### src/rtl/gray_counter_param.sv
// gray_counter_param: up/down binary counter with a registered Gray mirror.
// Define GRAY_COUNTER_PARAM_CHECK_EN to add the sticky Gray_Err_Out step checker.
module gray_counter_param #(
    parameter int               WIDTH       = 4,
    parameter bit               SATURATE    = 1'b0,
    parameter logic [WIDTH-1:0] RESET_VALUE = '0
) (
    input  logic             Clk_In,
    input  logic             Reset_In,
    input  logic             Enable_In,
    input  logic             Up_Downb_In,
    input  logic             Load_In,
    input  logic [WIDTH-1:0] Load_Gray_In,
    output logic [WIDTH-1:0] Gray_Count_Out,
    output logic [WIDTH-1:0] Binary_Count_Out,
    output logic             Terminal_Count_Out,
    output logic             Wrap_Out
`ifdef GRAY_COUNTER_PARAM_CHECK_EN
    ,
    output logic             Gray_Err_Out
`endif
);

    localparam logic [WIDTH-1:0] ONE        = {{(WIDTH-1){1'b0}}, 1'b1};
    localparam logic [WIDTH-1:0] ALL_ONES   = '1;
    localparam logic [WIDTH-1:0] RESET_GRAY = RESET_VALUE ^ (RESET_VALUE >> 1);

    logic [WIDTH-1:0] r_bin;
    logic [WIDTH-1:0] r_gray;
    logic             r_wrap;

    logic [WIDTH-1:0] w_load_bin;
    logic [WIDTH-1:0] w_step;
    logic [WIDTH-1:0] w_bin_next;
    logic [WIDTH-1:0] w_gray_next;
    logic             w_at_end;
    logic             w_wrap_next;

    // Each binary bit is the XOR of all Gray bits at or above it.
    always_comb begin
        w_load_bin = '0;
        for (int i = 0; i < WIDTH; i++) begin
            w_load_bin[i] = ^(Load_Gray_In >> i);
        end
    end

    assign w_at_end = Up_Downb_In ? (r_bin == ALL_ONES) : (r_bin == '0);
    assign w_step   = Up_Downb_In ? (r_bin + ONE) : (r_bin - ONE);

    always_comb begin
        w_bin_next  = r_bin;
        w_wrap_next = 1'b0;
        if (Load_In) begin
            w_bin_next = w_load_bin;
        end else if (Enable_In) begin
            if (!(w_at_end && SATURATE)) begin
                w_bin_next = w_step;
            end
            w_wrap_next = w_at_end && !SATURATE;
        end
    end

    // The load path takes the Gray input verbatim rather than re-encoding.
    assign w_gray_next = Load_In ? Load_Gray_In
                                 : (w_bin_next ^ (w_bin_next >> 1));

    always_ff @(posedge Clk_In) begin
        if (Reset_In) begin
            r_bin  <= RESET_VALUE;
            r_gray <= RESET_GRAY;
            r_wrap <= 1'b0;
        end else begin
            r_bin  <= w_bin_next;
            r_gray <= w_gray_next;
            r_wrap <= w_wrap_next;
        end
    end

    assign Gray_Count_Out     = r_gray;
    assign Binary_Count_Out   = r_bin;
    assign Wrap_Out           = r_wrap;
    assign Terminal_Count_Out = w_at_end;

`ifdef GRAY_COUNTER_PARAM_CHECK_EN
    logic [WIDTH-1:0] r_gray_prev;
    logic             r_chk_vld;
    logic             r_gray_err;
    logic [WIDTH-1:0] w_gray_diff;
    logic             w_step_bad;

    // More than one bit set in the diff means a multi-bit Gray step.
    assign w_gray_diff = r_gray ^ r_gray_prev;
    assign w_step_bad  = r_chk_vld &&
                         ((w_gray_diff & (w_gray_diff - ONE)) != '0);

    always_ff @(posedge Clk_In) begin
        if (Reset_In) begin
            r_gray_prev <= RESET_GRAY;
            r_chk_vld   <= 1'b0;
            r_gray_err  <= 1'b0;
        end else begin
            r_gray_prev <= r_gray;
            r_chk_vld   <= !Load_In;
            r_gray_err  <= r_gray_err | w_step_bad;
        end
    end

    assign Gray_Err_Out = r_gray_err;
`endif

endmodule

### config.mk
export PLATFORM = ihp-sg13g2
export DESIGN_NAME = gray_counter_param
export DESIGN_NICKNAME = d
export VERILOG_FILES = /design/src/rtl/gray_counter_param.sv
export SDC_FILE = /design/constraint.sdc
export NUM_CORES = 1
export LEC_CHECK = 0
export BUFFER_PORTS_ARGS = -buffer_cell sg13g2_buf_2
export CAP_MARGIN = 20
export CORE_AREA = 20 20 83 86
export DETAILED_ROUTE_END_ITERATION = 8
export DIE_AREA = 0 0 103 106
export HOLD_SLACK_MARGIN = 0.08
export SETUP_SLACK_MARGIN = 0.1
export SLEW_MARGIN = 20
export SYNTH_ARGS = -nofsm -noshare
export SYNTH_HDL_FRONTEND = slang
export SYNTH_SLANG_ARGS = --single-unit
### constraint.sdc
create_clock -name Clk_In -period 1.2 [get_ports Clk_In]
set_input_delay 0.06 -clock Clk_In [delete_from_list [all_inputs] [get_ports Clk_In]]
set_output_delay 0.06 -clock Clk_In [all_outputs]
set_load 0.01 [all_outputs]
==> summary.md, run 1 <==
| Metric | Value |
|---|---|
| Outcome | `finished clean` |
| Final RePlAce weighted congestion | `roughly 0.50` |
| Post-synth cell types | `18` |
| Tap cells | `0` |
| Root buffer cell | `sg13g2_buf_2` |
| Setup-violating endpoint count in the final report | `0` |
| Top layer reached by signal wires | `Metal3` |
| Initial core utilization | `a little under a quarter` |
| Number of levels the H-tree was split into | `1` |
| Total number of vias | `around 360` |
| Worst setup path startpoint | `Binary_Count_Out[1]` |
| Row count | `16` |
| WL Metal4 | `0 um` |
| Endpoint of the worst register-to-register path | `Gray_Count_Out[2]` |
| Yosys warnings | `1` |
| DRC Markers | `0` |
| Share of post-route cells with drive strength above 1 | `a little under a third` |
| Arrival time of the worst setup path | `1.02 ns` |
| Number of ports placed on the die boundary | `19` |
| Count of input and output buffers | `18` |
| Register-to-register setup slack | `between 0.2 and 0.25 ns` |
| Headroom to the max-slew limit | `92.8%` |
| Critical path launch point type | `register` |
| Antenna diodes | `0` |
| Cell family with the largest share of critical-path delay | `flip-flops` |
| Max-fanout violation count | `0` |
| Fin Clk Skew | `between 0.0005 and 0.0006 ns` |
| Via density per instance | `between 4 and 5` |
| Die Y-Extent | `between 100 and 150 um` |
| Number of register bits inferred by synthesis | `8` |
| Leakage power summed over all cells | `between 0.15 and 0.2 uW` |
| Max VDD drop | `1.18 mV` |
| Syn Inst Count | `49` |
| Largest driver fanout on the critical path | `6` |
| Worst Reg2Reg Path Length in Cells | `5` |
| Nets | `about 90` |
| Pre-Repair DR Iteration Count | `4` |
| Post-DR wirelength/cell | `between 20 and 25 um` |
| Total non-filler cell area in the finished layout | `around 1100 sq um` |
| Area occupied by registers | `just under 400 sq um` |
| Number of cells upsized or downsized after cts | `0` |
| Number of global-route vias before repair | `about 400` |
| Pin count of the biggest net entering global routing | `9` |
| Post-layout util | `around 29%` |
| Data required time of the worst path | `roughly 1.2 ns` |
| Global Route Usage Sum | `2.31%` |
| Top cell types by occurrence after synthesis | `sg13g2_dfrbpq_1, sg13g2_o21ai_1, sg13g2_xnor2_1` |
| Final ANT Viol Nets | `0` |
| DRT Metal2 WL | `just over 900 um` |
| Type of the setup path with the least slack | `reg2reg` |
| Cell depth of the worst hold path | `2` |
| Sum of internal, switching and leakage power | `~640 uW` |
| Sequential share of the synthesized area | `between 40 and 50%` |
| Post-detailed-placement half-perimeter wirelength | `1420 um` |
| Number of antenna violations at the first check in global routing | `0` |
| Routed wire length | `around 1700 um` |
| Die area | `10900 sq um` |
| Die width | `slightly above 100 um` |
| RSZ-0062 raised after global routing | `no` |
| Max capacitance violation total | `0` |
| Fraction of the cycle the final worst path needs | `roughly 83%` |
| Ordered list of cells on the worst path | `and4_2 > o21ai_1 > xor2_1 > xnor2_1 > a21oi_1` |
| Number of fill cells | `approximately 270` |
| Placeable core area | `~3800 sq um` |
| Count of buffer and inverter cells on the critical path | `0` |
| Slew of the pin with the lowest slew margin | `~0.18 ns` |
| Fraction of post-synthesis cell area in the top cell type by area | `between 40% and 50%` |
| DR WL Metal3 | `~720 um` |
| Number of pins exceeding their max-slew limit in the final report | `0` |
| Type of element capturing the critical path | `register` |
| Clock input transition at the sequential cells of the worst setup and hold paths | `0.04 ns` |
| Cell taking the most area after synthesis | `sg13g2_dfrbpq_1` |
| Source-to-sink clock delay at the later pin of the worst-skew pair | `roughly 0.15 ns` |
| Violation count after the first detailed-routing iteration | `19` |
| First-pass GRT wire length | `~2500 um` |
| Ys flop type | `sg13g2_dfrbpq_1` |
| Hold_sp | `Enable_In` |
| Deepest clock path buffer count | `2` |
| Final Hold Fails | `0` |
| Count leader, synth | `sg13g2_dfrbpq_1` |
| Cells taking the most area after synthesis | `sg13g2_dfrbpq_1, sg13g2_xnor2_1, sg13g2_o21ai_1, sg13g2_xor2_1, sg13g2_a21oi_1` |
| Area of combinational cells with multiple inputs | `434 sq um` |
| PwrDens | `roughly 580 nW/um^2` |
| Timing-limited maximum frequency | `around 1000 MHz` |
| Number of buffers added by the clock tree synthesis step | `3` |
| Total cell area at the placement stage | `approximately 1100 sq um` |
| Hold Path Sink | `Wrap_Out` |
| Post-synthesis cell area | `~850 sq um` |
| Max incr delay on CP | `~0.25 ns` |
| Start of the worst register-to-register path | `Binary_Count_Out[1]` |
| Clock sink total | `8` |
| Total negative setup slack | `0 ns` |
| Cell at the slowest stage of the critical path | `sg13g2_dfrbpq_1` |
| Period minus WS final | `roughly 1 ns` |
| TritonCTS clock tree | `done` |
| Total congestion overflow after global routing | `0` |
| Worst min-delay path category | `in2reg` |
| Synth-to-layout area growth | `29.4%` |
| Mean area per synthesized cell | `17.4 sq um` |
-- report_power, final --
part / switching, uW / total (uW) / internal (uW)
Sequential: 14.5 / 407 / 392
Combinational: 67.6 / 137 / 69.2
Clock: 50.7 / 100 / 49.2
-- sequential cells by signal, indices dropped and copies added, names as in the netlist --
| signal | count |
|---|---|
| Binary_Count_Out | 3 |
| Gray_Count_Out | 4 |
| Wrap_Out | 1 |
-- kinds of logic (layout without fill, tap and decap cells) --
| group | after synthesis | count (layout) | share of synthesized area (%) |
|---|---|---|---|
| multiplexers | 2 | 2 | 4.48 |
| AO/OA/AOI/OAI | 11 | 11 | 11.7 |
| flip-flops | 8 | 8 | 46.1 |
| buffers and inverters | 3 | 24 | 2.13 |
| other | 1 | 8 | 0.853 |
| AND/OR/NAND/NOR | 13 | 13 | 16.0 |
| XOR/XNOR | 11 | 11 | 18.8 |
-- worst register-to-register path, stage by stage, from the launching register on --
cell             delay (ns)
sg13g2_dfrbpq_1        0.25
sg13g2_and4_2          0.22
sg13g2_o21ai_1         0.08
sg13g2_xor2_1          0.12
sg13g2_xnor2_1         0.12
sg13g2_a21oi_1         0.08
-- timing repair --
item | 4_1_cts | 5_1_grt
setup buffers | 0 | 0
hold buffers | 1 | 0
endpoints found under the hold margin | 2 | 0
-- stage by stage --
| step | setup WS, ns | hold WS (ns) | cells |
|---|---|---|---|
| after floorplan | 0.259 | 0.116 | 56 |
| after global placement | 0.221 | 0.192 | 73 |
| after detailed placement | 0.221 | 0.195 | 73 |
| after CTS | 0.203 | 0.0968 | 77 |
| after global routing | 0.108 | 0.104 | 77 |
| final | 0.205 | 0.103 | 77 |
-- final cells by class --
cell class	count	share of cell area (%)
multi-input combinational	37	39.4
sequential	8	35.6
timing repair buffer	19	16.3
tie	8	5.27
clock buffer	3	2.47
inverter	2	0.988
-- layout by cell type, fill, tap and decap left out --
master,count
sg13g2_a21oi_1,4
sg13g2_nor3_1,1
sg13g2_mux2_2,1
sg13g2_buf_2,21
sg13g2_and2_1,2
sg13g2_nand2_1,3
sg13g2_and4_1,1
sg13g2_and3_1,1
sg13g2_and4_2,1
sg13g2_dfrbpq_1,8
sg13g2_nor4_2,1
sg13g2_xor2_1,4
sg13g2_mux2_1,1
sg13g2_dlygate4sd3_1,1
sg13g2_nor2_1,3
sg13g2_o21ai_1,7
sg13g2_xnor2_1,7
sg13g2_inv_1,2
sg13g2_tiehi,8
-- worst max path at each step --
stage,endpoint,slack [ns],depth (start not counted)
2_1_floorplan,Gray_Count_Out[3],0.26,5
3_3_place_gp,Gray_Count_Out[2],0.22,5
3_5_place_dp,Gray_Count_Out[2],0.22,5
4_1_cts,Gray_Count_Out[2],0.20,5
5_1_grt,Gray_Count_Out[0],0.11,5
6_report,Gray_Count_Out[2],0.20,5
-- per-layer routing --
metal	up-vias	global-route usage, %
Metal2	142	5.79
Metal4	0	0
Metal5	-	0
Metal1	220	-
Metal3	0	3.75
No activity file was read; power rests on OpenSTA's default activity.
==> run 2, diff against run 1 <==
--- a/config.mk
+++ b/config.mk
@@ -5,6 +5,7 @@
 export SDC_FILE = /design/constraint.sdc
 export NUM_CORES = 1
 export LEC_CHECK = 0
+export ABC_AREA = 1
 export BUFFER_PORTS_ARGS = -buffer_cell sg13g2_buf_2
 export CAP_MARGIN = 20
 export CORE_AREA = 20 20 83 86
==> constraint.sdc (replaced) <==
create_clock -name Clk_In -period 1 [get_ports Clk_In]
set_input_delay 0.05 -clock Clk_In [delete_from_list [all_inputs] [get_ports Clk_In]]
set_output_delay 0.05 -clock Clk_In [all_outputs]
set_load 0.01 [all_outputs]
==> run 2 against run 1 <==
Effect of this change:
- combinational power up 26%
- cell area up 11%
- flip-flop and latch count unchanged
- setup slack worse by 0.14 ns
- area after synthesis up 4.3%
- critical endpoint unchanged
- synthesized cell count up 39%
- worst hold slack better by 0.017 ns
- routed wire length up 17%
- critical path depth up 4
- sequential share of layout area down 3.3 points
==> summary.md, run 2 <==
| Metric | Value |
|---|---|
| Root buffer cell | `sg13g2_buf_2` |
| Cells taking the most area after synthesis | `sg13g2_dfrbpq_1, sg13g2_nand2_1, sg13g2_nand3_1, sg13g2_inv_1, sg13g2_xnor2_1` |
| Crit path depth | `9 (+4)` |
| Tap cells | `0 (unchanged)` |
| Worst Reg2Reg Path Length in Cells | `9 (+4)` |
| Number of buffers added by the clock tree synthesis step | `3 (unchanged)` |
| Post-DR wirelength/cell | `19.0 um (-11%)` |
| Clock input transition at the sequential cells of the worst setup and hold paths | `0.05 ns (about the same)` |
| Post-route worst setup slack | `0.0617 ns (-0.143 ns)` |
| Number of fill cells | `275 (+0.36%)` |
| Final Hold Fails | `0 (unchanged)` |
| Critical path launch point type | `register` |
| Yosys warnings | `1 (unchanged)` |
| Pin count of the biggest net entering global routing | `9 (unchanged)` |
| Deepest clock path buffer count | `2 (unchanged)` |
| Final std cells w/o fill | `102 (+32%)` |
| Worst min-delay path category | `in2reg` |
| Post-layout util | `32.5% (+3.3 points)` |
| Die Y-Extent | `106 um (unchanged)` |
| Headroom to the max-slew limit | `94.6% (+1.8 points)` |
| Cell at the slowest stage of the critical path | `sg13g2_dfrbpq_2` |
| Slew of the pin with the lowest slew margin | `0.134 ns (-0.0456 ns)` |
| Max-fanout violation count | `0 (unchanged)` |
| Leakage power summed over all cells | `0.160 uW (-4.4%)` |
| Final RePlAce weighted congestion | `0.508 (+0.79%)` |
| Placeable core area | `3770 sq um (unchanged)` |
| Total number of vias | `481 (+33%)` |
| Number of antenna violations at the first check in global routing | `0 (unchanged)` |
| Most frequent standard cell in the layout excluding fill and tap cells | `sg13g2_buf_2` |
| Top layer reached by signal wires | `Metal4` |
| Row count | `16 (unchanged)` |
| Worst-case hold slack | `0.120 ns (+0.0170 ns)` |
| Number of pins exceeding their max-slew limit in the final report | `0 (unchanged)` |
| Max incr delay on CP | `0.22 ns (-0.03 ns)` |
| DRC Markers | `0 (unchanged)` |
| Cell taking the most area after synthesis | `sg13g2_dfrbpq_1` |
| WL Metal4 | `5 um (+5 um)` |
| Ordered list of cells on the worst path | `nand2_2 > nor2b_2 > nand2_2 > nand2_1 > nand2_1 > nand2_1 > nand3_1 > nand3_1 > a21oi_2` |
| Post-detailed-placement half-perimeter wirelength | `1490 um (+4.7%)` |
| Initial core utilization | `23.5% (+0.96 points)` |
| Number of ports placed on the die boundary | `19 (unchanged)` |
| Top cell types by occurrence after synthesis | `sg13g2_nand2_1, sg13g2_inv_1, sg13g2_nand3_1` |
| Post-synthesis cell area | `887 sq um (+4.3%)` |
| Data required time of the worst path | `1.04 ns (-0.19 ns)` |
| Clock sink total | `8 (unchanged)` |
| Number of levels the H-tree was split into | `1 (unchanged)` |
| Syn Inst Count | `68 (+39%)` |
| Violation count after the first detailed-routing iteration | `58 (+39)` |
| Nets | `112 (+27%)` |
| Count leader, synth | `sg13g2_nand2_1` |
| Global Route Usage Sum | `2.71% (+0.39 points)` |
| Antenna diodes | `0 (unchanged)` |
| Max capacitance violation total | `0 (unchanged)` |
| Number of register bits inferred by synthesis | `8 (unchanged)` |
| Fraction of the cycle the final worst path needs | `93.8% (+11 points)` |
| RSZ-0062 raised after global routing | `yes` |
| Fin Clk Skew | `0.00502 ns (+0.00449 ns)` |
| Cell depth of the worst hold path | `2 (unchanged)` |
| Routed wire length | `1940 um (+17%)` |
| Share of post-route cells with drive strength above 1 | `34.3% (+3.1 points)` |
| Count of input and output buffers | `18 (unchanged)` |
| Post-synth cell types | `16 (-2)` |
| Setup-violating endpoint count in the final report | `0 (unchanged)` |
| First-pass GRT wire length | `3090 um (+22%)` |
| Outcome | `finished clean` |
| Fraction of post-synthesis cell area in the top cell type by area | `44.2% (-1.9 points)` |
| Die area | `10900 sq um (unchanged)` |
| Commonest cells after routing, fill and taps aside | `sg13g2_buf_2, sg13g2_nand2_1, sg13g2_inv_1, sg13g2_nand3_1, sg13g2_tiehi` |
| Most used cell, CP | `sg13g2_nand2_1` |
| Synth-to-layout area growth | `38.0%` |
| Number of global-route vias before repair | `520 (+31%)` |
| Number of cells in the design after placement | `93 (+27%)` |
| Arrival time of the worst setup path | `0.98 ns (-0.04 ns)` |
| Count of buffer and inverter cells on the critical path | `0 (unchanged)` |
| PwrDens | `654 nW/um^2 (+12%)` |
| Post-Place Worst Slack | `0.0270 ns (-0.194 ns)` |
| Source-to-sink clock delay at the later pin of the worst-skew pair | `0.15 ns (about the same)` |
| Via density per instance | `4.72 (+0.31%)` |
| Final ANT Viol Nets | `0 (unchanged)` |
| Max VDD drop | `4.17 mV (+250%)` |
| DRT Metal2 WL | `1060 um (+13%)` |
| Sequential share of the synthesized area | `44.2% (-1.9 points)` |
| Type of element capturing the critical path | `register` |
| Total congestion overflow after global routing | `0 (unchanged)` |
| TritonCTS clock tree | `done` |
| Ys flop type | `sg13g2_dfrbpq_1` |
| Largest driver fanout on the critical path | `5 (-1)` |
| Type of the setup path with the least slack | `reg2reg` |
| DR WL Metal3 | `879 um (+22%)` |
| Pre-Repair DR Iteration Count | `3 (-1)` |
| Mean area per synthesized cell | `13.0 sq um (-25%)` |
| Period minus WS final | `0.938 ns (-0.0570 ns)` |
| Timing-limited maximum frequency | `1070 MHz (+6.1%)` |
| Cell family with the largest share of critical-path delay | `simple AND/OR/NAND/NOR gates` |
| Die width | `103 um (unchanged)` |
| Max reg flops | `4 (unchanged)` |
-- run 2: kinds of logic (layout without fill, tap and decap cells) --
logic type / Yosys count / in the layout / synth area share (%)
compound gates: 6 / 6 / 6.13
xor+xnor: 4 / 4 / 6.54
other cells: 1 / 8 / 0.818
simple gates: 38 / 38 / 35.4
flops: 8 / 8 / 44.2
buf+inv: 11 / 38 / 6.95
-- run 2: final cells by class --
| type | count | area (sq um) | share of cell area (%) |
|---|---|---|---|
| tie | 8 | 58.1 | 4.74 |
| sequential | 8 | 396 | 32.3 |
| timing repair buffer | 24 | 216 | 17.6 |
| multi-input combinational | 48 | 464 | 37.9 |
| clock buffer | 4 | 34.5 | 2.81 |
| inverter | 10 | 56.2 | 4.59 |
-- run 2: repair_timing --
item	4_1_cts	5_1_grt
hold endpoints to repair	4	0
endpoints found under the setup margin	7	8
pin swaps	3	3
setup buffers	2	2
hold buffers	1	0
gates resized for setup	6	6
-- run 2: path summary, 6_finish.rpt --
| check | endpoint | slack [ns] | from |
|---|---|---|---|
| setup / recovery | Gray_Count_Out[2] | 0.06 | Binary_Count_Out[0] |
| hold / removal | Wrap_Out | 0.12 | Enable_In |
| setup reg to reg | Gray_Count_Out[2] | 0.06 | Binary_Count_Out[0] |
| hold reg to reg | Wrap_Out | 0.47 | Gray_Count_Out[3] |
-- run 2: through the flow --
| stage | total power [uW] | setup TNS (ns) | area [sq um] |
|---|---|---|---|
| 2_1_floorplan | 581 | 0 | 940 |
| 4_1_cts | 800 | 0 | 1190 |
| 3_3_place_gp | 643 | 0 | 1100 |
| 3_5_place_dp | 647 | 0 | 1100 |
| 5_1_grt | 847 | -0.128 | 1220 |
| 6_report | 802 | 0 | 1220 |
-- run 2: per-layer routing --
| metal | global-route usage (%) | up-vias |
|---|---|---|
| Metal1 | - | 281 |
| Metal2 | 6.71 | 196 |
| Metal3 | 4.44 | 4 |
| Metal4 | 0 | 0 |
| Metal5 | 0 | - |
-- run 2: where the power goes --
part	internal [uW]	total [uW]	switching, uW
combinational	81.1	173	92.2
sequential	476	490	13.7
clock	70.4	139	68.2
==> run 3, diff against run 2 <==
--- a/config.mk
+++ b/config.mk
@@ -12,6 +12,7 @@
 export DETAILED_ROUTE_END_ITERATION = 8
 export DIE_AREA = 0 0 103 106
 export HOLD_SLACK_MARGIN = 0.08
+export MAX_ROUTING_LAYER = Metal4
 export SETUP_SLACK_MARGIN = 0.1
 export SLEW_MARGIN = 20
 export SYNTH_ARGS = -nofsm -noshare
==> run 3 against run 2 <==
Effect of this change:
- cell area stayed put
- clock skew about the same
- final cell count did not move
- critical path type unchanged
==> summary.md, run 3 (synthesized netlist as in run 2, its figures left out) <==
| Metric | Value |
|---|---|
| Outcome | `finished clean` |
| Post-DR wirelength/cell | `19.0 um (+0.10%)` |
| Share of post-route cells with drive strength above 1 | `34.3% (unchanged)` |
| Post-detailed-placement half-perimeter wirelength | `1490 um (unchanged)` |
| Die width | `103 um (unchanged)` |
| Root buffer cell | `sg13g2_buf_2` |
| Initial core utilization | `23.5% (unchanged)` |
| RSZ-0062 raised after global routing | `yes` |
| Leakage power summed over all cells | `0.160 uW (unchanged)` |
| Total non-filler cell area in the finished layout | `1220 sq um (unchanged)` |
| First-pass GRT wire length | `3110 um (+0.71%)` |
| Total congestion overflow after global routing | `0 (unchanged)` |
| Total negative setup slack | `0 ns (unchanged)` |
| Total cell area at the placement stage | `1100 sq um (unchanged)` |
| Start of the worst register-to-register path | `Binary_Count_Out[0]` |
| Max reg flops | `4 (unchanged)` |
| Portion of total power attributed to sequential cells | `61.1% (about the same)` |
| Clock network fraction of total power | `17.3% (about the same)` |
| Worst-case hold slack | `0.122 ns (+0.00205 ns)` |
| TritonCTS clock tree | `done` |
| WL Metal4 | `5 um (unchanged)` |
| Timing-limited maximum frequency | `1070 MHz (+0.43%)` |
| Type of the setup path with the least slack | `reg2reg` |
| Most used cell, CP | `sg13g2_nand2_1` |
| Max capacitance violation total | `0 (unchanged)` |
| Routed wire length | `1940 um (+0.10%)` |
| Die area | `10900 sq um (unchanged)` |
| Metal3 demand-to-capacity share in global routing | `4.41% (-0.033 points)` |
| Combinational Power Share | `21.6% (about the same)` |
| Max VDD drop | `4.17 mV (about the same)` |
| Slew of the pin with the lowest slew margin | `0.133 ns (-0.00101 ns)` |
| Final std cells w/o fill | `102 (unchanged)` |
| Source-to-sink clock delay at the later pin of the worst-skew pair | `0.15 ns (about the same)` |
| Number of ports placed on the die boundary | `19 (unchanged)` |
| Global Route Usage Sum | `3.82% (+1.1 points)` |
| Most frequent standard cell in the layout excluding fill and tap cells | `sg13g2_buf_2` |
| Count of input and output buffers | `18 (unchanged)` |
| Pre-Repair DR Iteration Count | `2 (-1)` |
| GRT Metal2 Usage | `6.80% (+0.092 points)` |
| DR WL Metal3 | `867 um (-1.4%)` |
| Total number of vias | `475 (-1.2%)` |
| Nets | `112 (unchanged)` |
| Critical path launch point type | `register` |
| Placeable core area | `3770 sq um (unchanged)` |
| DRC Markers | `0 (unchanged)` |
| Fin Clk Skew | `0.00509 ns (+0.0000762 ns)` |
| Worst Reg2Reg Path Length in Cells | `9 (unchanged)` |
| Largest driver fanout on the critical path | `5 (unchanged)` |
| Arrival time of the worst setup path | `0.98 ns (about the same)` |
| Net switching power of the design | `174 uW (about the same)` |
| GR Util Metal4 | `0% (unchanged)` |
| Setup-violating endpoint count in the final report | `0 (unchanged)` |
| Headroom to the max-slew limit | `94.7% (about the same)` |
| Type of element capturing the critical path | `register` |
| Synth-to-layout area growth | `38.0% (unchanged)` |
| Number of global-route vias before repair | `517 (-0.58%)` |
| Ordered list of cells on the worst path | `nand2_2 > nor2b_2 > nand2_2 > nand2_1 > nand2_1 > nand2_1 > nand3_1 > nand3_1 > a21oi_2` |
| Final RePlAce weighted congestion | `0.635 (+25%)` |
| Tap cells | `0 (unchanged)` |
| Period minus WS final | `0.934 ns (-0.00398 ns)` |
| Final ANT Viol Nets | `0 (unchanged)` |
| Number of buffers added by the clock tree synthesis step | `3 (unchanged)` |
| Violation count after the first detailed-routing iteration | `51 (-12%)` |
| Number of antenna violations at the first check in global routing | `0 (unchanged)` |
| Clock input transition at the sequential cells of the worst setup and hold paths | `0.05 ns (about the same)` |
| Die Y-Extent | `106 um (unchanged)` |
| Cell at the slowest stage of the critical path | `sg13g2_dfrbpq_2` |
| PwrDens | `655 nW/um^2 (about the same)` |
| Commonest cells after routing, fill and taps aside | `sg13g2_buf_2, sg13g2_nand2_1, sg13g2_inv_1, sg13g2_nand3_1, sg13g2_tiehi` |
| Number of pins exceeding their max-slew limit in the final report | `0 (unchanged)` |
| Fraction of the cycle the final worst path needs | `93.4% (-0.40 points)` |
| Max incr delay on CP | `0.22 ns (about the same)` |
| Clock sink total | `8 (unchanged)` |
| Worst min-delay path category | `in2reg` |
| Deepest clock path buffer count | `2 (unchanged)` |
| Antenna diodes | `0 (unchanged)` |
| Number of cells in the design after placement | `93 (unchanged)` |
| Sum of internal, switching and leakage power | `802 uW (about the same)` |
| Row count | `16 (unchanged)` |
| Cell depth of the worst hold path | `2 (unchanged)` |
| Number of levels the H-tree was split into | `1 (unchanged)` |
| Busiest layer in global routing | `Metal2` |
| Number of fill cells | `275 (unchanged)` |
| Hold_sp | `Enable_In` |
| Cell-internal power | `627 uW (about the same)` |
| DRT Metal2 WL | `1070 um (+1.3%)` |
| Data required time of the worst path | `1.04 ns (about the same)` |
| Max-fanout violation count | `0 (unchanged)` |
| Sw Share | `21.7% (about the same)` |
| Final Hold Fails | `0 (unchanged)` |
| Pin count of the biggest net entering global routing | `9 (unchanged)` |
| Via density per instance | `4.66 (-1.2%)` |
| Worst setup path startpoint | `Binary_Count_Out[0]` |
-- run 3: cell counts in the layout (fill, tap and decap cells not counted) --
No cell type changed its count.
-- run 3: area by class of cell --
type                            instances  area, sq um  share of cell area [%]
Multi-Input combinational cell         48          464                    37.9
Sequential cell                         8          396                    32.3
Timing Repair Buffer                   24          216                    17.6
Tie cell                                8         58.1                    4.74
Inverter                               10         56.2                    4.59
Clock buffer                            4         34.5                    2.81
-- run 3: routing by layer --
layer   part of all wire [%]  up-vias
Metal4                  0.26        0
Metal5                     0        -
Metal1                     -      281
Metal3                    45        4
Metal2                    55      190
-- run 3: through the flow --
stage	utilization [%]	setup WS, ns
after floorplan	-	0.127
after global placement	29.2	0.0623
after detailed placement	29.2	0.0270
after CTS	31.5	0.0835
after global routing	32.5	-0.0458
final	32.5	0.0656
-- run 3: worst paths after layout --
check,end,slack [ns]
worst max register to register,Gray_Count_Out[2],0.07
worst min register to register,Wrap_Out,0.47
worst max-delay path,Gray_Count_Out[2],0.07
worst min-delay path,Wrap_Out,0.12
-- run 3: worst max-delay path, delay by kind of cell (launching register included) --
kind               cells  cell delay, ns
DFF                    1            0.22
AOI/OAI and AO/OA      1            0.06
and+or+nand+nor        8            0.56
-- run 3: power by group through the flow --
stage	logic, uW	clock network (uW)	registers, uW
after global routing	196	159	492
final	174	139	489
after detailed placement	153	0	494
after CTS	165	148	488
after global placement	149	0	494
after floorplan	81.3	0	500
-- run 3: timing repair --
| item | 4_1_cts | 5_1_grt |
|---|---|---|
| pin swaps | 3 | 3 |
| cloned | 0 | 0 |
| gates resized for setup | 6 | 6 |
| setup endpoints to repair | 7 | 8 |
| endpoints found under the hold margin | 4 | 0 |
| setup buffers | 2 | 2 |
| hold buffers | 1 | 0 |
